--- src/rtl/regfile_pkg.sv ---
// Shared defaults and the packed-port slicing helper for the scoreboarded register file.
package regfile_pkg;

  localparam int DATA_W_DEF = 8;
  localparam int ADDR_W_DEF = 2;
  localparam int NUM_RD_DEF = 2;

  // Low bit of field idx inside a vector of back-to-back fields of width w.
  function automatic int unsigned slice_lo(input int unsigned idx, input int unsigned w);
    return idx * w;
  endfunction

endpackage

--- src/rtl/regfile_rd_port.sv ---
// One registered read port: address mux over the flattened storage,
// optional same-cycle write forwarding, and hold while not enabled.
module regfile_rd_port
  import regfile_pkg::*;
#(
  parameter int DATA_W = DATA_W_DEF,
  parameter int ADDR_W = ADDR_W_DEF,
  parameter int BYPASS = 1,
  parameter int DEPTH  = 1 << ADDR_W
) (
  input  logic                    clk,
  input  logic                    sync_rst,
  input  logic                    en,
  input  logic [ADDR_W-1:0]       addr,
  input  logic [DEPTH*DATA_W-1:0] mem_flat,
  input  logic                    wr_en,
  input  logic [ADDR_W-1:0]       wr_addr,
  input  logic [DATA_W-1:0]       wr_data,
  input  logic [DEPTH-1:0]        busy_next,
  output logic [DATA_W-1:0]       data,
  output logic                    busy_bit
);

  logic [DATA_W-1:0] sel_s;
  logic [DATA_W-1:0] data_r;
  logic              busy_r;

  // Pick stored value, or the in-flight write when forwarding is enabled.
  always_comb begin
    sel_s = mem_flat[slice_lo(32'(addr), DATA_W) +: DATA_W];
    if ((BYPASS != 32'sd0) && wr_en && (wr_addr == addr)) begin
      sel_s = wr_data;
    end else begin
      sel_s = mem_flat[slice_lo(32'(addr), DATA_W) +: DATA_W];
    end
  end

  // Capture data and post-edge pending bit on enable; hold otherwise.
  always_ff @(posedge clk) begin
    if (sync_rst) begin
      data_r <= {DATA_W{1'b0}};
      busy_r <= 1'b0;
    end else if (en) begin
      data_r <= sel_s;
      busy_r <= busy_next[addr];
    end
  end

  assign data     = data_r;
  assign busy_bit = busy_r;

endmodule

--- src/rtl/regfile_sb.sv ---
// Multi-read-port register file with a per-register pending (scoreboard) bit.
// Storage, write path and scoreboard live here; read ports are sub-modules.
module regfile_sb
  import regfile_pkg::*;
#(
  parameter int DATA_W  = DATA_W_DEF,
  parameter int ADDR_W  = ADDR_W_DEF,
  parameter int NUM_RD  = NUM_RD_DEF,
  parameter int BYPASS  = 1,
  parameter int ZERO_R0 = 0
) (
  input  logic                     clk,
  input  logic                     sync_rst,
  input  logic [NUM_RD-1:0]        rd_en,
  input  logic [NUM_RD*ADDR_W-1:0] rd_addr,
  output logic [NUM_RD*DATA_W-1:0] rd_data,
  output logic [NUM_RD-1:0]        rd_busy,
  input  logic                     wr_en,
  input  logic [ADDR_W-1:0]        wr_addr,
  input  logic [DATA_W-1:0]        wr_data,
  input  logic                     sb_set,
  input  logic [ADDR_W-1:0]        sb_addr,
  output logic [(2**ADDR_W)-1:0]   busy
);

  localparam int DEPTH = 1 << ADDR_W;

  logic [DATA_W-1:0]       mem_r [DEPTH];
  logic [DEPTH*DATA_W-1:0] mem_flat_s;
  logic [DEPTH-1:0]        busy_r;
  logic [DEPTH-1:0]        busy_next_s;
  logic                    wr_eff_s;
  logic                    sb_eff_s;

  // Register 0 absorbs writes and never goes pending when hardwired to zero.
  always_comb begin
    wr_eff_s = wr_en;
    sb_eff_s = sb_set;
    if ((ZERO_R0 != 32'sd0) && (wr_addr == {ADDR_W{1'b0}})) begin
      wr_eff_s = 1'b0;
    end else begin
      wr_eff_s = wr_en;
    end
    if ((ZERO_R0 != 32'sd0) && (sb_addr == {ADDR_W{1'b0}})) begin
      sb_eff_s = 1'b0;
    end else begin
      sb_eff_s = sb_set;
    end
  end

  // Next scoreboard: a new producer wins over a completing write to the same register.
  always_comb begin
    busy_next_s = busy_r;
    for (int n = 0; n < DEPTH; n++) begin
      if (sb_eff_s && (sb_addr == ADDR_W'(n))) begin
        busy_next_s[n] = 1'b1;
      end else if (wr_eff_s && (wr_addr == ADDR_W'(n))) begin
        busy_next_s[n] = 1'b0;
      end else begin
        busy_next_s[n] = busy_r[n];
      end
    end
  end

  // Register storage write port.
  always_ff @(posedge clk) begin
    if (sync_rst) begin
      for (int n = 0; n < DEPTH; n++) begin
        mem_r[n] <= {DATA_W{1'b0}};
      end
    end else if (wr_eff_s) begin
      mem_r[wr_addr] <= wr_data;
    end
  end

  // Scoreboard flops; busy is driven straight from these.
  always_ff @(posedge clk) begin
    if (sync_rst) begin
      busy_r <= {DEPTH{1'b0}};
    end else begin
      busy_r <= busy_next_s;
    end
  end

  assign busy = busy_r;

  for (genvar g = 0; g < DEPTH; g++) begin : g_flat
    assign mem_flat_s[slice_lo(g, DATA_W) +: DATA_W] = mem_r[g];
  end

  for (genvar i = 0; i < NUM_RD; i++) begin : g_rd
    regfile_rd_port #(
      .DATA_W (DATA_W),
      .ADDR_W (ADDR_W),
      .BYPASS (BYPASS),
      .DEPTH  (DEPTH)
    ) u_port (
      .clk       (clk),
      .sync_rst  (sync_rst),
      .en        (rd_en[i]),
      .addr      (rd_addr[slice_lo(i, ADDR_W) +: ADDR_W]),
      .mem_flat  (mem_flat_s),
      .wr_en     (wr_eff_s),
      .wr_addr   (wr_addr),
      .wr_data   (wr_data),
      .busy_next (busy_next_s),
      .data      (rd_data[slice_lo(i, DATA_W) +: DATA_W]),
      .busy_bit  (rd_busy[i])
    );
  end

endmodule
--- config.mk ---
export PLATFORM = asap7
export DESIGN_NAME = regfile_sb
export DESIGN_NICKNAME = d
export VERILOG_FILES = /design/src/rtl/regfile_pkg.sv /design/src/rtl/regfile_rd_port.sv /design/src/rtl/regfile_sb.sv
export SDC_FILE = /design/constraint.sdc
export NUM_CORES = 1
export LEC_CHECK = 0
export ABC_AREA = 1
export BUFFER_PORTS_ARGS = -buffer_cell BUFx2_ASAP7_75t_R
export CAP_MARGIN = 20
export CORE_UTILIZATION = 45
export CORNER = TC
export DETAILED_ROUTE_END_ITERATION = 6
export PLACE_DENSITY = 0.78
export RECOVER_POWER = 100
export SYNTH_ARGS = -nofsm -noshare
export SYNTH_HDL_FRONTEND = slang
export SYNTH_SLANG_ARGS = --single-unit
--- constraint.sdc ---
# times in ps, capacitances in fF
create_clock -name clk -period 205 [get_ports clk]
set_input_delay 41 -clock clk [delete_from_list [all_inputs] [get_ports clk]]
set_output_delay 41 -clock clk [all_outputs]
set_load 2 [all_outputs]
# ---- Word level (Yosys, flattened, before mapping)
# Memory sizes are Yosys's and may differ from the RTL's.
# Cells that the tools add are included.
dict set report word_totals {
  ram_bits 32
  wordCells 53
  mem_count 1
  inputBits 22
  reg_bits 22
}
dict set report op_classes {
  muxes 22
  n_eq_ne 8
  n_reduce_logical 13
  magnitude_cmp 2
  n_shift 2
}
# memory depth word_bits rd rd_ports_with_merged_regs write_ports line
set memory_table {}
lappend memory_table {mem_r 4 8 4 0 4 regfile_sb.sv:28} ;# logic [DATA_W-1:0] mem_r [DEPTH];
# op count
set op_table {}
lappend op_table {{variable part select 32 x 6 -> 8 bit} 2}
lappend op_table {{2-to-1 mux 8 bit} 3}
lappend op_table {{2-to-1 mux 1 bit} 16}
lappend op_table {{logical AND 1 bit} 10}
lappend op_table {{== test 2 bit, second input constant} 4}
lappend op_table {{OR reduction 8 bit} 1}
lappend op_table {{< comparator 2 x 3 -> 1 bit, second input constant} 2}
lappend op_table {{binary-select mux 1 bit (select 2 bit)} 2}
lappend op_table {{== test 2 x 1 -> 1 bit, second input constant} 2}
lappend op_table {{== test 2 bit} 2}
lappend op_table {{logical NOT 2 bit} 2}
lappend op_table {{2-to-1 mux 2 bit} 1}

# ---- Depth between registers and ports, before layout
# Gate-level depths: netlist of the first run.
dict set report logic_depth {
  depth_word 6
  depth_mapped 7
}

# ---- Hierarchy
# Synthesis of the first run repeated with hierarchy kept, for this count alone.
dict set report hier_totals {
  hier_cells 481
  hier_area_um2 56.775
}
# mod cells_per_inst area_each_um2 seq_area_each_um2 n_inst
set modules_own_cells {}
lappend modules_own_cells {regfile_rd_port 148 15.396 2.624 2}
lappend modules_own_cells {regfile_sb 185 25.982 10.498 1}

# ---- Worst setup path after synthesis of the first run
# OpenSTA, ideal clock, no wires.
dict set report synth_path {
  path_kind {in2reg}
  start {in wr_addr[0]}
  end {reg g_rd[1].u_port.data_r[0]}
  slack_ps 10.3
  arrival_time_ps 174.0
  n_path_buf 1
  cell_stages 7
  path_cell_list {BUFx6f > XNOR2x1 > OA21x2 > NAND2x2 > INVx5 > NAND2x1 > AOI21x1}
}
dict set report synth_between {
  elab_chain_len 3
}
# element line
set synth_lines {}
lappend synth_lines {{from (decl)} regfile_sb.sv:19} ;# input logic [ADDR_W-1:0] wr_addr,
lappend synth_lines {{== test 2 bit} regfile_rd_port.sv:31} ;# if ((BYPASS != 32'sd0) && wr_en && (wr_addr == addr)) begin
lappend synth_lines {{logical AND 1 bit} regfile_rd_port.sv:31}
lappend synth_lines {{2-to-1 mux 8 bit} regfile_rd_port.sv:31}
lappend synth_lines {{to (signal assigned)} regfile_rd_port.sv:41} ;# data_r <= {DATA_W{1'b0}};
lappend synth_lines {{to (signal assigned)} regfile_rd_port.sv:44} ;# data_r <= sel_s;
lappend synth_lines {{to (decl)} regfile_rd_port.sv:25} ;# logic [DATA_W-1:0] data_r;
# No other way between the ends.
# A chain may end at the register's enable or synchronous reset.

# ---- Final worst setup path of the first run
dict set report layout_path {
  start {reg g_rd[0].u_port.data_r[7]}
  end {out rd_data[7]}
}
# element line
set layout_rtl {}
lappend layout_rtl {{from (decl)} regfile_rd_port.sv:25}
lappend layout_rtl {{from (signal assigned)} regfile_rd_port.sv:41}
lappend layout_rtl {{from (signal assigned)} regfile_rd_port.sv:44}
lappend layout_rtl {{to (decl)} regfile_sb.sv:16} ;# output logic [NUM_RD*DATA_W-1:0] rd_data,
# No word-level cell between the ends.

==> results of run 1 <==
cell usage after synthesis:
cell type	number
OAI21x1	8
BUFx3	4
DFFHQNx1	54
INVx4	1
NAND2x1	34
XNOR2x1	1
BUFx6f	1
INVx2	3
BUFx2	14
INVx5	1
INVx1	55
AOI21x1	42
AO21x1	91
NOR2x1	14
NAND2x2	3
AND2x2	2
INVx3	1
AND3x1	12
AO32x1	24
AND3x2	2
OA21x2	7
BUFx4f	1
XNOR2x2	1
cell type report:
| cell class | instances | area (sq um) |
|---|---|---|
| Clock buffer | 5 | 0.365 |
| Fill cell | 537 | 42.7 |
| Tap cell | 72 | 2.10 |
| Clock inverter | 3 | 0.350 |
| Timing Repair Buffer | 90 | 7.81 |
| Multi-Input combinational cell | 241 | 23.6 |
| Inverter | 61 | 2.83 |
| Sequential cell | 54 | 15.7 |
path summary, 6_finish.rpt:
| check | start | to | slack [ps] |
|---|---|---|---|
| worst min-delay path | wr_data[5] | mem_r[2][5]$_SDFFCE_PN0P_ | 3 |
| worst max-delay path | g_rd[0].u_port.data[7]$_SDFFE_PP0P_ | rd_data[7] | 0.9 |
| worst max register to register | busy[2]$_SDFF_PP0_ | g_rd[1].u_port.busy_bit$_SDFFE_PP0P_ | 6 |
| worst min register to register | g_rd[0].u_port.data[0]$_SDFFE_PP0P_ | g_rd[0].u_port.data[0]$_SDFFE_PP0P_ | 65 |
worst register-to-register path: stages (launching register included):
cell and delay [ps]:
DFFHQNx1 63, BUFx2 24, BUFx3 17, AOI21x1 20
OAI21x1 15, AOI21x1 15, NOR2x1 16, AOI21x1 14
routing by layer:
layer | vias up | track usage [%] | wire [um]
M7 | - | 0 | 0
M6 | 0 | 0 | 0
M5 | 0 | 2.64 | 31
M4 | 37 | 1.88 | 91
M3 | 219 | 17.2 | 473
M2 | 1907 | 18.4 | 328
M1 | 1433 | - | -
power breakdown:
part           internal (mW)  switching [mW]  leakage (nW)
Clock                 0.0370           0.114         0.801
Sequential             0.328          0.0105          12.0
Combinational         0.0787          0.0925          31.8
Total                  0.443           0.217          44.6
flip-flops by register name (all words and copies together), names as in the netlist:
| name | count |
|---|---|
| busy | 4 |
| g_rd.u_port.busy_bit | 2 |
| g_rd.u_port.data | 16 |
| mem_r | 32 |
kinds of logic (layout without fill, tap and decap cells):
group,Yosys count,after routing,share of synthesized area [%]
compound gates,172,172,39.4
xor+xnor,2,2,0.763
buf+inv,81,159,10.2
flops,54,54,35.8
simple gates,67,67,13.8
per-stage QoR:
stage	utilization (%)	hold WS [ps]	instances
floorplan	-	37.5	376
global placement	52.8	56.1	498
detailed placement	52.8	56.7	498
CTS	54.5	1.12	516
global route	55.3	0.0386	526
finish	55.3	3.23	526
placed cells by master (no fill, tap or decap):
cell      synthesis  final
AO21x1           91     91
INVx1            55     56
DFFHQNx1         54     54
BUFx3             4     46
AOI21x1          42     42
BUFx2            14     41
NAND2x1          34     35
AO32x1           24     24
NOR2x1           14     14
AND3x1           12     14
OAI21x1           8      8
BUFx6f            1      8
OA21x2            7      7
INVx5             1      3
INVx2             3      2
NAND2x2           3      2
AND2x2            2      2
XNOR2x1           1      1
INVx3             1      1
XNOR2x2           1      1
INVx4             1      1
INVx8             0      1
what timing repair did:
item                       CTS  global route
setup endpoints to repair   11            22
gates resized for setup      5            16
hold endpoints to repair     2             8
hold buffers                 4             4
setup buffers                6             6
==> impl_metrics.yaml, run 1 <==
final_layout:
  drive_gt1_share_pct: 25.3
  synthToLayoutAreaGrowth_pct: 20.2
  stdcell_area_sq_um: 52.8
  num_antenna_cells: 0
  layout.nets: 475
sta:
  finalCritPeriodShare_pct: 99.6
  worst_slew_margin_rel_pct: 56.9
  tightestPinTransition_ps: 138
  fmax_ghz: 4.90
  rsz0062_at_grt: "yes"
  finalSetupViolCount: 0
  final_hold_viol_count: 0
  fin_crit_ps: 204
  report.final.slew_viol_count: 0
  finalWorstSetupSlack_ps: 0.853
  tns_ps: 0
  clock_skew_ps: 8.35
synthesis:
  synth_top_area_cell: "DFFHQNx1"
  synth_cells: 376
  synth_top_area_share_pct: 35.8
  synth.distinct_cells: 23
  synth_seq_area_share_pct: 35.8
  ys_seq_elements: 54
  yosysWarningCount: 1
  synth_nets: 398
  synth_area_sq_um: 43.9
  post_synth.cell_area_avg_sq_um: 0.117
  synth_area_leaders: "DFFHQNx1 (36%), AO21x1 (18%), AOI21x1 (11%)"
run:
  cap_viol_max_count: 0
drt:
  totalWireLength_um: 925
  vias: 3596
  wl_per_cell_um: 1.76
  initialDrtViolationCount: 89
  routed_via_density: 6.84
  drc_errors: 0
  antenna_left: 0
  drtPass1Iterations: 4
power:
  finalPower_uw: 660
  power_density_nw_per_um2: 12500
  leakage_nw: 44.6
  max-vdd-ir-drop_mv: 4.63
status:
  status: "finished clean"
clock_tree:
  cts_htree_levels: 2
  cts.sinks: 54
  clock_path_buffers: 2
  numCtsBuffers: 5
  insertion_delay_ps: 64
  clk_pin_slew_worst_paths_ps: 57
  root_buffer: "BUFx2"
  tritoncts: "done"
setup_path:
  critPathMaxStageDelay_ps: 67
  cpLargestDelayFamily: "flip-flops"
  path_buf_inv: 2
  crit_slowest_cell: "DFFHQNx1"
  cp.depth: 2
  reg2reg_depth: 7
  path_cells: "INVx1 -> BUFx3"
  cp.required_ps: 164
  criticalPathCategory: "register to output pin"
  worstSetupStartpointType: "register"
  end_kind: "output pin"
  cp_max_fo: 2
  crit_arrival_ps: 163
hold_path:
  min_delay_path_depth: 2
  hold_path_class: "primary input to register"
floorplanning:
  initial_core_util_pct: 46.0
  core-area_sq_um: 95.5
  die-height_um: 11.9
  pin_count: 44
  die_x_um: 11.9
  rows: 36
  dieArea_sq_um: 141
global_route:
  grt_pass1_vias: 3344
  grt_first_pass_wirelength_um: 1530
  grt_overflow: 0
  track_usage_pct: 8.27
  grt_max_degree: 25
placed_design:
  dpl_worst_slack_ps: -13.5
  place_hpwl_um: 732
  port_buffers: 43
  place_area_sq_um: 50.4
  finalWeightedCongestion: 0.590
Note: power is estimated with default switching activity, not from simulation.
==> run 2: changes to the inputs <==
--- a/config.mk
+++ b/config.mk
@@ -10,9 +10,11 @@
 export CAP_MARGIN = 20
 export CORE_UTILIZATION = 45
 export CORNER = TC
+export CTS_BUF_LIST = BUFx8_ASAP7_75t_R
 export DETAILED_ROUTE_END_ITERATION = 6
 export PLACE_DENSITY = 0.78
 export RECOVER_POWER = 100
+export SETUP_SLACK_MARGIN = 20.0
 export SYNTH_ARGS = -nofsm -noshare
 export SYNTH_HDL_FRONTEND = slang
 export SYNTH_SLANG_ARGS = --single-unit
==> run 2 against run 1 <==
Against the previous run: register-to-register slack improved by 25 ps; die area did not move; sequential power barely moved; final area rose by 1.4%; sequential share of layout area fell by 0.41 points; maximum frequency rose by 8.9%; critical endpoint is now mem_r[0][2]$_SDFFCE_PN0P_; flip-flop and latch count did not move; highest routed layer unchanged.
==> impl_metrics.yaml, run 2 (same netlist as run 1, synthesis figures left out) <==
clock_tree:
  clock_path_buffers: 2
  tritoncts: "done"
  clk_pin_slew_worst_paths_ps: 21
  root_buffer: "BUFx8"
  cts_htree_levels: 2
  insertion_delay_ps: 53
  cts.sinks: 54
  numCtsBuffers: 5
power:
  p_sw_uw: 225
  max-vdd-ir-drop_mv: 4.54
  clock_power_share_pct: 29.3
  leakage_nw: 44.9
  p_int_uw: 498
  finalPower_uw: 723
  pwr-share-seq_pct: 46.9
  combinationalPowerShare_pct: 23.8
  power_density_nw_per_um2: 13500
  p_sw_share_pct: 31.1
setup_path:
  path_buf_inv: 3
  path_cells: "BUFx2 -> BUFx2 -> INVx1 -> AND3x1 -> NOR2x1 -> AO32x1"
  criticalPathCategory: "primary input to register"
  worstSetupStartpointType: "primary input"
  cp_max_fo: 8
  critPathMaxStageDelay_ps: 41
  cpLargestDelayFamily: "buffers and inverters"
  cpMostUsedCell: "BUFx2"
  crit_slowest_cell: "AO32x1"
  r2r_setup_slack_ps: 32
  end_kind: "register"
  crit_arrival_ps: 233
  cp.required_ps: 250
sta:
  fmax_ghz: 5.33
  finalSetupViolCount: 0
  tightestPinTransition_ps: 77.2
  clock_skew_ps: 3.73
  worst_slew_margin_rel_pct: 75.9
  final_hold_viol_count: 0
  report.final.slew_viol_count: 0
  fin_crit_ps: 188
  finalCritPeriodShare_pct: 91.5
  rsz0062_at_grt: "yes"
final_layout:
  layout.nets: 466
  stdcell_count: 517
  num_antenna_cells: 0
  synthToLayoutAreaGrowth_pct: 21.9
  largest-register: "mem_r"
  stdcell_area_sq_um: 53.6
  drive_gt1_share_pct: 26.7
  layout_commonest_cell: "AO21x1"
  largest_reg_flops: 32
  fillers: 555
  fin_util_pct: 56.1
  layout_common_cells: "AO21x1 (91), INVx1 (55), DFFHQNx1 (54), BUFx2 (52), AOI21x1 (42)"
placed_design:
  place_hpwl_um: 742
  finalWeightedCongestion: 0.601
  port_buffers: 43
  place_inst: 501
  place_area_sq_um: 51.5
drt:
  routed_via_density: 6.74
  wl_per_cell_um: 1.89
  antenna_left: 0
  initialDrtViolationCount: 113
  drc_errors: 0
  drtPass1Iterations: 4
  vias: 3483
  totalWireLength_um: 976
global_route:
  grt_max_degree: 25
  grt_first_pass_wirelength_um: 1590
  track_usage_pct: 8.93
  grt_pass1_vias: 3351
  grt_overflow: 0
floorplanning:
  die_x_um: 11.9
  initial_core_util_pct: 46.0
  die-height_um: 11.9
  dieArea_sq_um: 141
  core-area_sq_um: 95.5
  pin_count: 44
  rows: 36
run:
  cap_viol_max_count: 0
status:
  status: "finished clean"
hold_path:
  hold_path_class: "primary input to register"
[run 2: through the flow]
step / worst slack, ps / hold WS (ps) / setup TNS [ps]
after floorplan: 10.9 / 37.5 / 0
after global placement: -11.6 / 56.0 / -286
after detailed placement: -15.3 / 56.5 / -360
after CTS: 20.2 / 0.104 / 0
after global routing: 12.4 / 14.2 / 0
final: 17.5 / 14.8 / 0
[run 2: cell type report]
cell class	count	area [sq um]	share of cell area [%]
tap	72	2.10	3.92
inverter	61	2.92	5.44
clock buffer	5	0.875	1.63
multi-input combinational	241	24.3	45.3
timing repair buffer	81	6.91	12.9
clock inverter	3	0.744	1.39
sequential	54	15.7	29.4
[run 2: final timing paths]
kind                                             from                              endpoint  cells after the start
setup reg to reg                mem_r[3][6]$_DFFE_PP_   g_rd[0].u_port.data[6]$_SDFFE_PP0P_                      5
hold reg to reg   g_rd[1].u_port.data[7]$_SDFFE_PP0P_   g_rd[1].u_port.data[7]$_SDFFE_PP0P_                      2
hold / removal                               rd_en[1]  g_rd[1].u_port.busy_bit$_SDFFE_PP0P_                      3
setup / recovery                           wr_addr[0]             mem_r[0][2]$_SDFFCE_PN0P_                      6
[run 2: power groups by stage]
stage / Sequential [mW] / Clock, mW / Combinational [mW]
3_3_place_gp: 0.352 / 0 / 0.168
3_5_place_dp: 0.352 / 0 / 0.169
5_1_grt: 0.340 / 0.222 / 0.180
2_1_floorplan: 0.350 / 0 / 0.122
6_report: 0.339 / 0.212 / 0.172
4_1_cts: 0.340 / 0.214 / 0.171
[run 2: worst min-delay path, cell delays in order]
cell,delay [ps]
BUFx2,13
BUFx2,18
AOI21x1,9
[run 2: layer usage]
layer	track usage, %	vias to the layer above	routed length [um]
M1	-	1415	-
M2	19.9	1810	346
M3	18.8	219	488
M4	2.05	39	105
M5	2.58	0	36
M6	0	0	0
M7	0	-	0
[run 2: what timing repair did]
| action | CTS | global route |
|---|---|---|
| hold endpoints to repair | 1 | 1 |
| endpoints found under the setup margin | 2 | 19 |
| pin swaps | 0 | 0 |
| resized for setup | 0 | 16 |
| hold buffers | 1 | 1 |
| setup buffers | 2 | 4 |
==> run 3: changes to the inputs <==
--- a/config.mk
+++ b/config.mk
@@ -5,14 +5,13 @@
 export SDC_FILE = /design/constraint.sdc
 export NUM_CORES = 1
 export LEC_CHECK = 0
-export ABC_AREA = 1
-export BUFFER_PORTS_ARGS = -buffer_cell BUFx2_ASAP7_75t_R
 export CAP_MARGIN = 20
 export CORE_UTILIZATION = 45
 export CORNER = TC
 export CTS_BUF_LIST = BUFx8_ASAP7_75t_R
 export DETAILED_ROUTE_END_ITERATION = 6
-export PLACE_DENSITY = 0.78
+export DONT_BUFFER_PORTS = 1
+export PLACE_DENSITY = 0.74
 export RECOVER_POWER = 100
 export SETUP_SLACK_MARGIN = 20.0
 export SYNTH_ARGS = -nofsm -noshare
==> run 3 against run 2 <==
Against the previous run: clock skew shrank 1.1 ps; register-to-register slack lost 6 ps; first-iteration DRC count grew 2.7%; clock power shrank 7%; largest power group unchanged; critical path type is now register to register; setup slack gained 8.0 ps; core utilization shrank 9.5 points; critical endpoint is now g_rd[0].u_port.data[2]$_SDFFE_PP0P_.
==> impl_metrics.yaml, run 3 <==
status:
  status: "finished clean"
drt:
  antenna_left: 0
  drc_errors: 0
  totalWireLength_um: 947
  drtPass1Iterations: 4
  wl_per_cell_um: 2.01
  routed_via_density: 7.06
  initialDrtViolationCount: 116
  vias: 3326
placed_design:
  dpl_worst_slack_ps: 20.1
  place_hpwl_um: 715
  port_buffers: 0
  place_inst: 455
  finalWeightedCongestion: 0.564
clock_tree:
  numCtsBuffers: 5
  root_buffer: "BUFx8"
  clock_path_buffers: 2
  tritoncts: "done"
  clk_pin_slew_worst_paths_ps: 23
  cts.sinks: 54
  cts_resized: 0
  cts_htree_levels: 2
  insertion_delay_ps: 50
synthesis:
  synth_top_flop_cell: "DFFHQNx1"
  synthArstFlopShare_pct: 0
  synth_top_area_share_pct: 32.7
  synth_cells: 407
  synth.most_common_cell: "INVx1"
  post_synth.cell_area_avg_sq_um: 0.118
  synthTopCellsByCount: "INVx1 (65), DFFHQNx1 (54), NAND2x1 (54)"
  synth_top_area_cell: "DFFHQNx1"
  yosysWarningCount: 1
  synth_area_sq_um: 48.2
  ys_seq_elements: 54
  synth_seq_area_share_pct: 32.7
  synth_nets: 429
  synth.distinct_cells: 27
  synth_area_leaders: "DFFHQNx1 (33%), NAND2x1 (9.8%), OR3x1 (9.3%)"
sta:
  rsz0062_at_grt: "no"
  finalSetupViolCount: 0
  tightestPinTransition_ps: 100
  finalWorstSetupSlack_ps: 25.4
  clock_skew_ps: 2.60
  worst_slew_margin_rel_pct: 68.7
  fin_crit_ps: 180
  fmax_ghz: 5.57
  finalCritPeriodShare_pct: 87.6
  report.final.slew_viol_count: 0
  final_hold_viol_count: 0
  tns_ps: 0
floorplanning:
  core-area_sq_um: 106
  die_x_um: 12.4
  pin_count: 44
  rows: 38
  die-height_um: 12.4
  dieArea_sq_um: 153
  initial_core_util_pct: 45.6
global_route:
  grt_overflow: 0
  grt_pass1_vias: 2973
  grt_max_degree: 37
  grt_first_pass_wirelength_um: 1490
  track_usage_pct: 7.52
final_layout:
  layout_common_cells: "INVx1 (63), NAND2x1 (54), DFFHQNx1 (54), OR3x1 (51), OA211x2 (32)"
  fin_util_pct: 46.6
  fillers: 579
  stdcell_count: 471
  drive_gt1_share_pct: 21.8
  layout.nets: 416
  num_antenna_cells: 0
  synthToLayoutAreaGrowth_pct: 2.30
  largest-register: "mem_r"
  largest_reg_flops: 32
  layout_commonest_cell: "INVx1"
hold_path:
  hold_path_class: "primary input to register"
setup_path:
  crit_slowest_cell: "DFFHQNx1"
  cp.required_ps: 251
  criticalPathCategory: "register to register"
  end_kind: "register"
  crit_arrival_ps: 225
  path_cells: "NAND2x1 -> OA211x2 -> OR3x1 -> AO32x1"
  critPathMaxStageDelay_ps: 68
  worstSetupStartpointType: "register"
  cp_max_fo: 3
power:
  finalPower_uw: 640
  max-vdd-ir-drop_mv: 6.30
  power_density_nw_per_um2: 13000
  leakage_nw: 41.1
run:
  cap_viol_max_count: 0
==> run 3: changes by cell type after synthesis, moves of 8 or more <==
cell and delta:
AO21x1 -89, AO32x1 -8, AOI21x1 -41, INVx1 +10, NAND2x1 +20, NOR2x1 +12, OA211x2 +32, OA21x2 +8
OAI21x1 +16, OR3x1 +51
==> run 3: cell type report <==
type	count	area, sq um	share of cell area (%)
clock buffers	5	0.875	1.77
inverters	65	2.87	5.82
repair buffers	13	0.991	2.01
multi-input cells	255	26.4	53.5
clock inverters	3	0.248	0.503
flip-flops and latches	54	15.7	31.9
well taps	76	2.22	4.49
==> run 3: path summary, 6_finish.rpt <==
path	startpoint	end	slack [ps]	cells past startpoint
setup reg to reg	mem_r[3][2]$_DFFE_PP_	g_rd[0].u_port.data[2]$_SDFFE_PP0P_	25	4
hold / removal	rd_en[0]	g_rd[0].u_port.data[7]$_SDFFE_PP0P_	1	2
hold reg to reg	mem_r[0][6]$_SDFFCE_PN0P_	mem_r[0][6]$_SDFFCE_PN0P_	64	2
setup / recovery	mem_r[3][2]$_DFFE_PP_	g_rd[0].u_port.data[2]$_SDFFE_PP0P_	25	4
==> run 3: through the flow <==
stage | cell area (sq um) | hold slack (ps)
final | 49.3 | 0.966
after global routing | 49.3 | 1.88
after CTS | 48.9 | 0.397
after detailed placement | 47.6 | 43.0
after global placement | 47.6 | 42.9
after floorplan | 49.0 | 53.8
==> run 3: worst max-delay path: cells and delay by family, from the launching register on <==
| kind | cells | cell delay [ps] |
|---|---|---|
| and+or+nand+nor | 2 | 42 |
| DFF | 1 | 68 |
| AOI/OAI and AO/OA | 2 | 64 |
==> run 3: report_power, final <==
part | leakage (nW) | switching [mW] | internal (mW)
combinational | 27.7 | 0.0555 | 0.0487
clock | 1.48 | 0.107 | 0.0904
sequential | 12.0 | 0.00923 | 0.328
==> run 3: repair_timing <==
| item | in CTS | in global routing |
|---|---|---|
| setup buffers | 0 | 1 |
| hold buffers | 2 | 5 |
| hold endpoints to repair | 10 | 7 |
| endpoints found under the setup margin | 0 | 1 |
==> run 3: metal layers <==
| metal | wire length (um) | track usage, % | part of all wire, % |
|---|---|---|---|
| M2 | 354 | 17.2 | 37 |
| M3 | 450 | 14.3 | 48 |
| M4 | 101 | 2.78 | 11 |
| M5 | 40 | 2.63 | 4.2 |
| M6 | 0 | 0 | 0 |
| M7 | 0 | 0 | 0 |
==> run 3: cell families (layout without fill, tap and decap cells) <==
family / Yosys count / in the layout / synth area share (%)
XOR/XNOR: 4 / 4 / 1.45
AO/OA/AOI/OAI: 101 / 101 / 25.6
buffers and inverters: 98 / 86 / 12.6
AND/OR/NAND/NOR: 150 / 150 / 27.7
flip-flops: 54 / 54 / 32.7
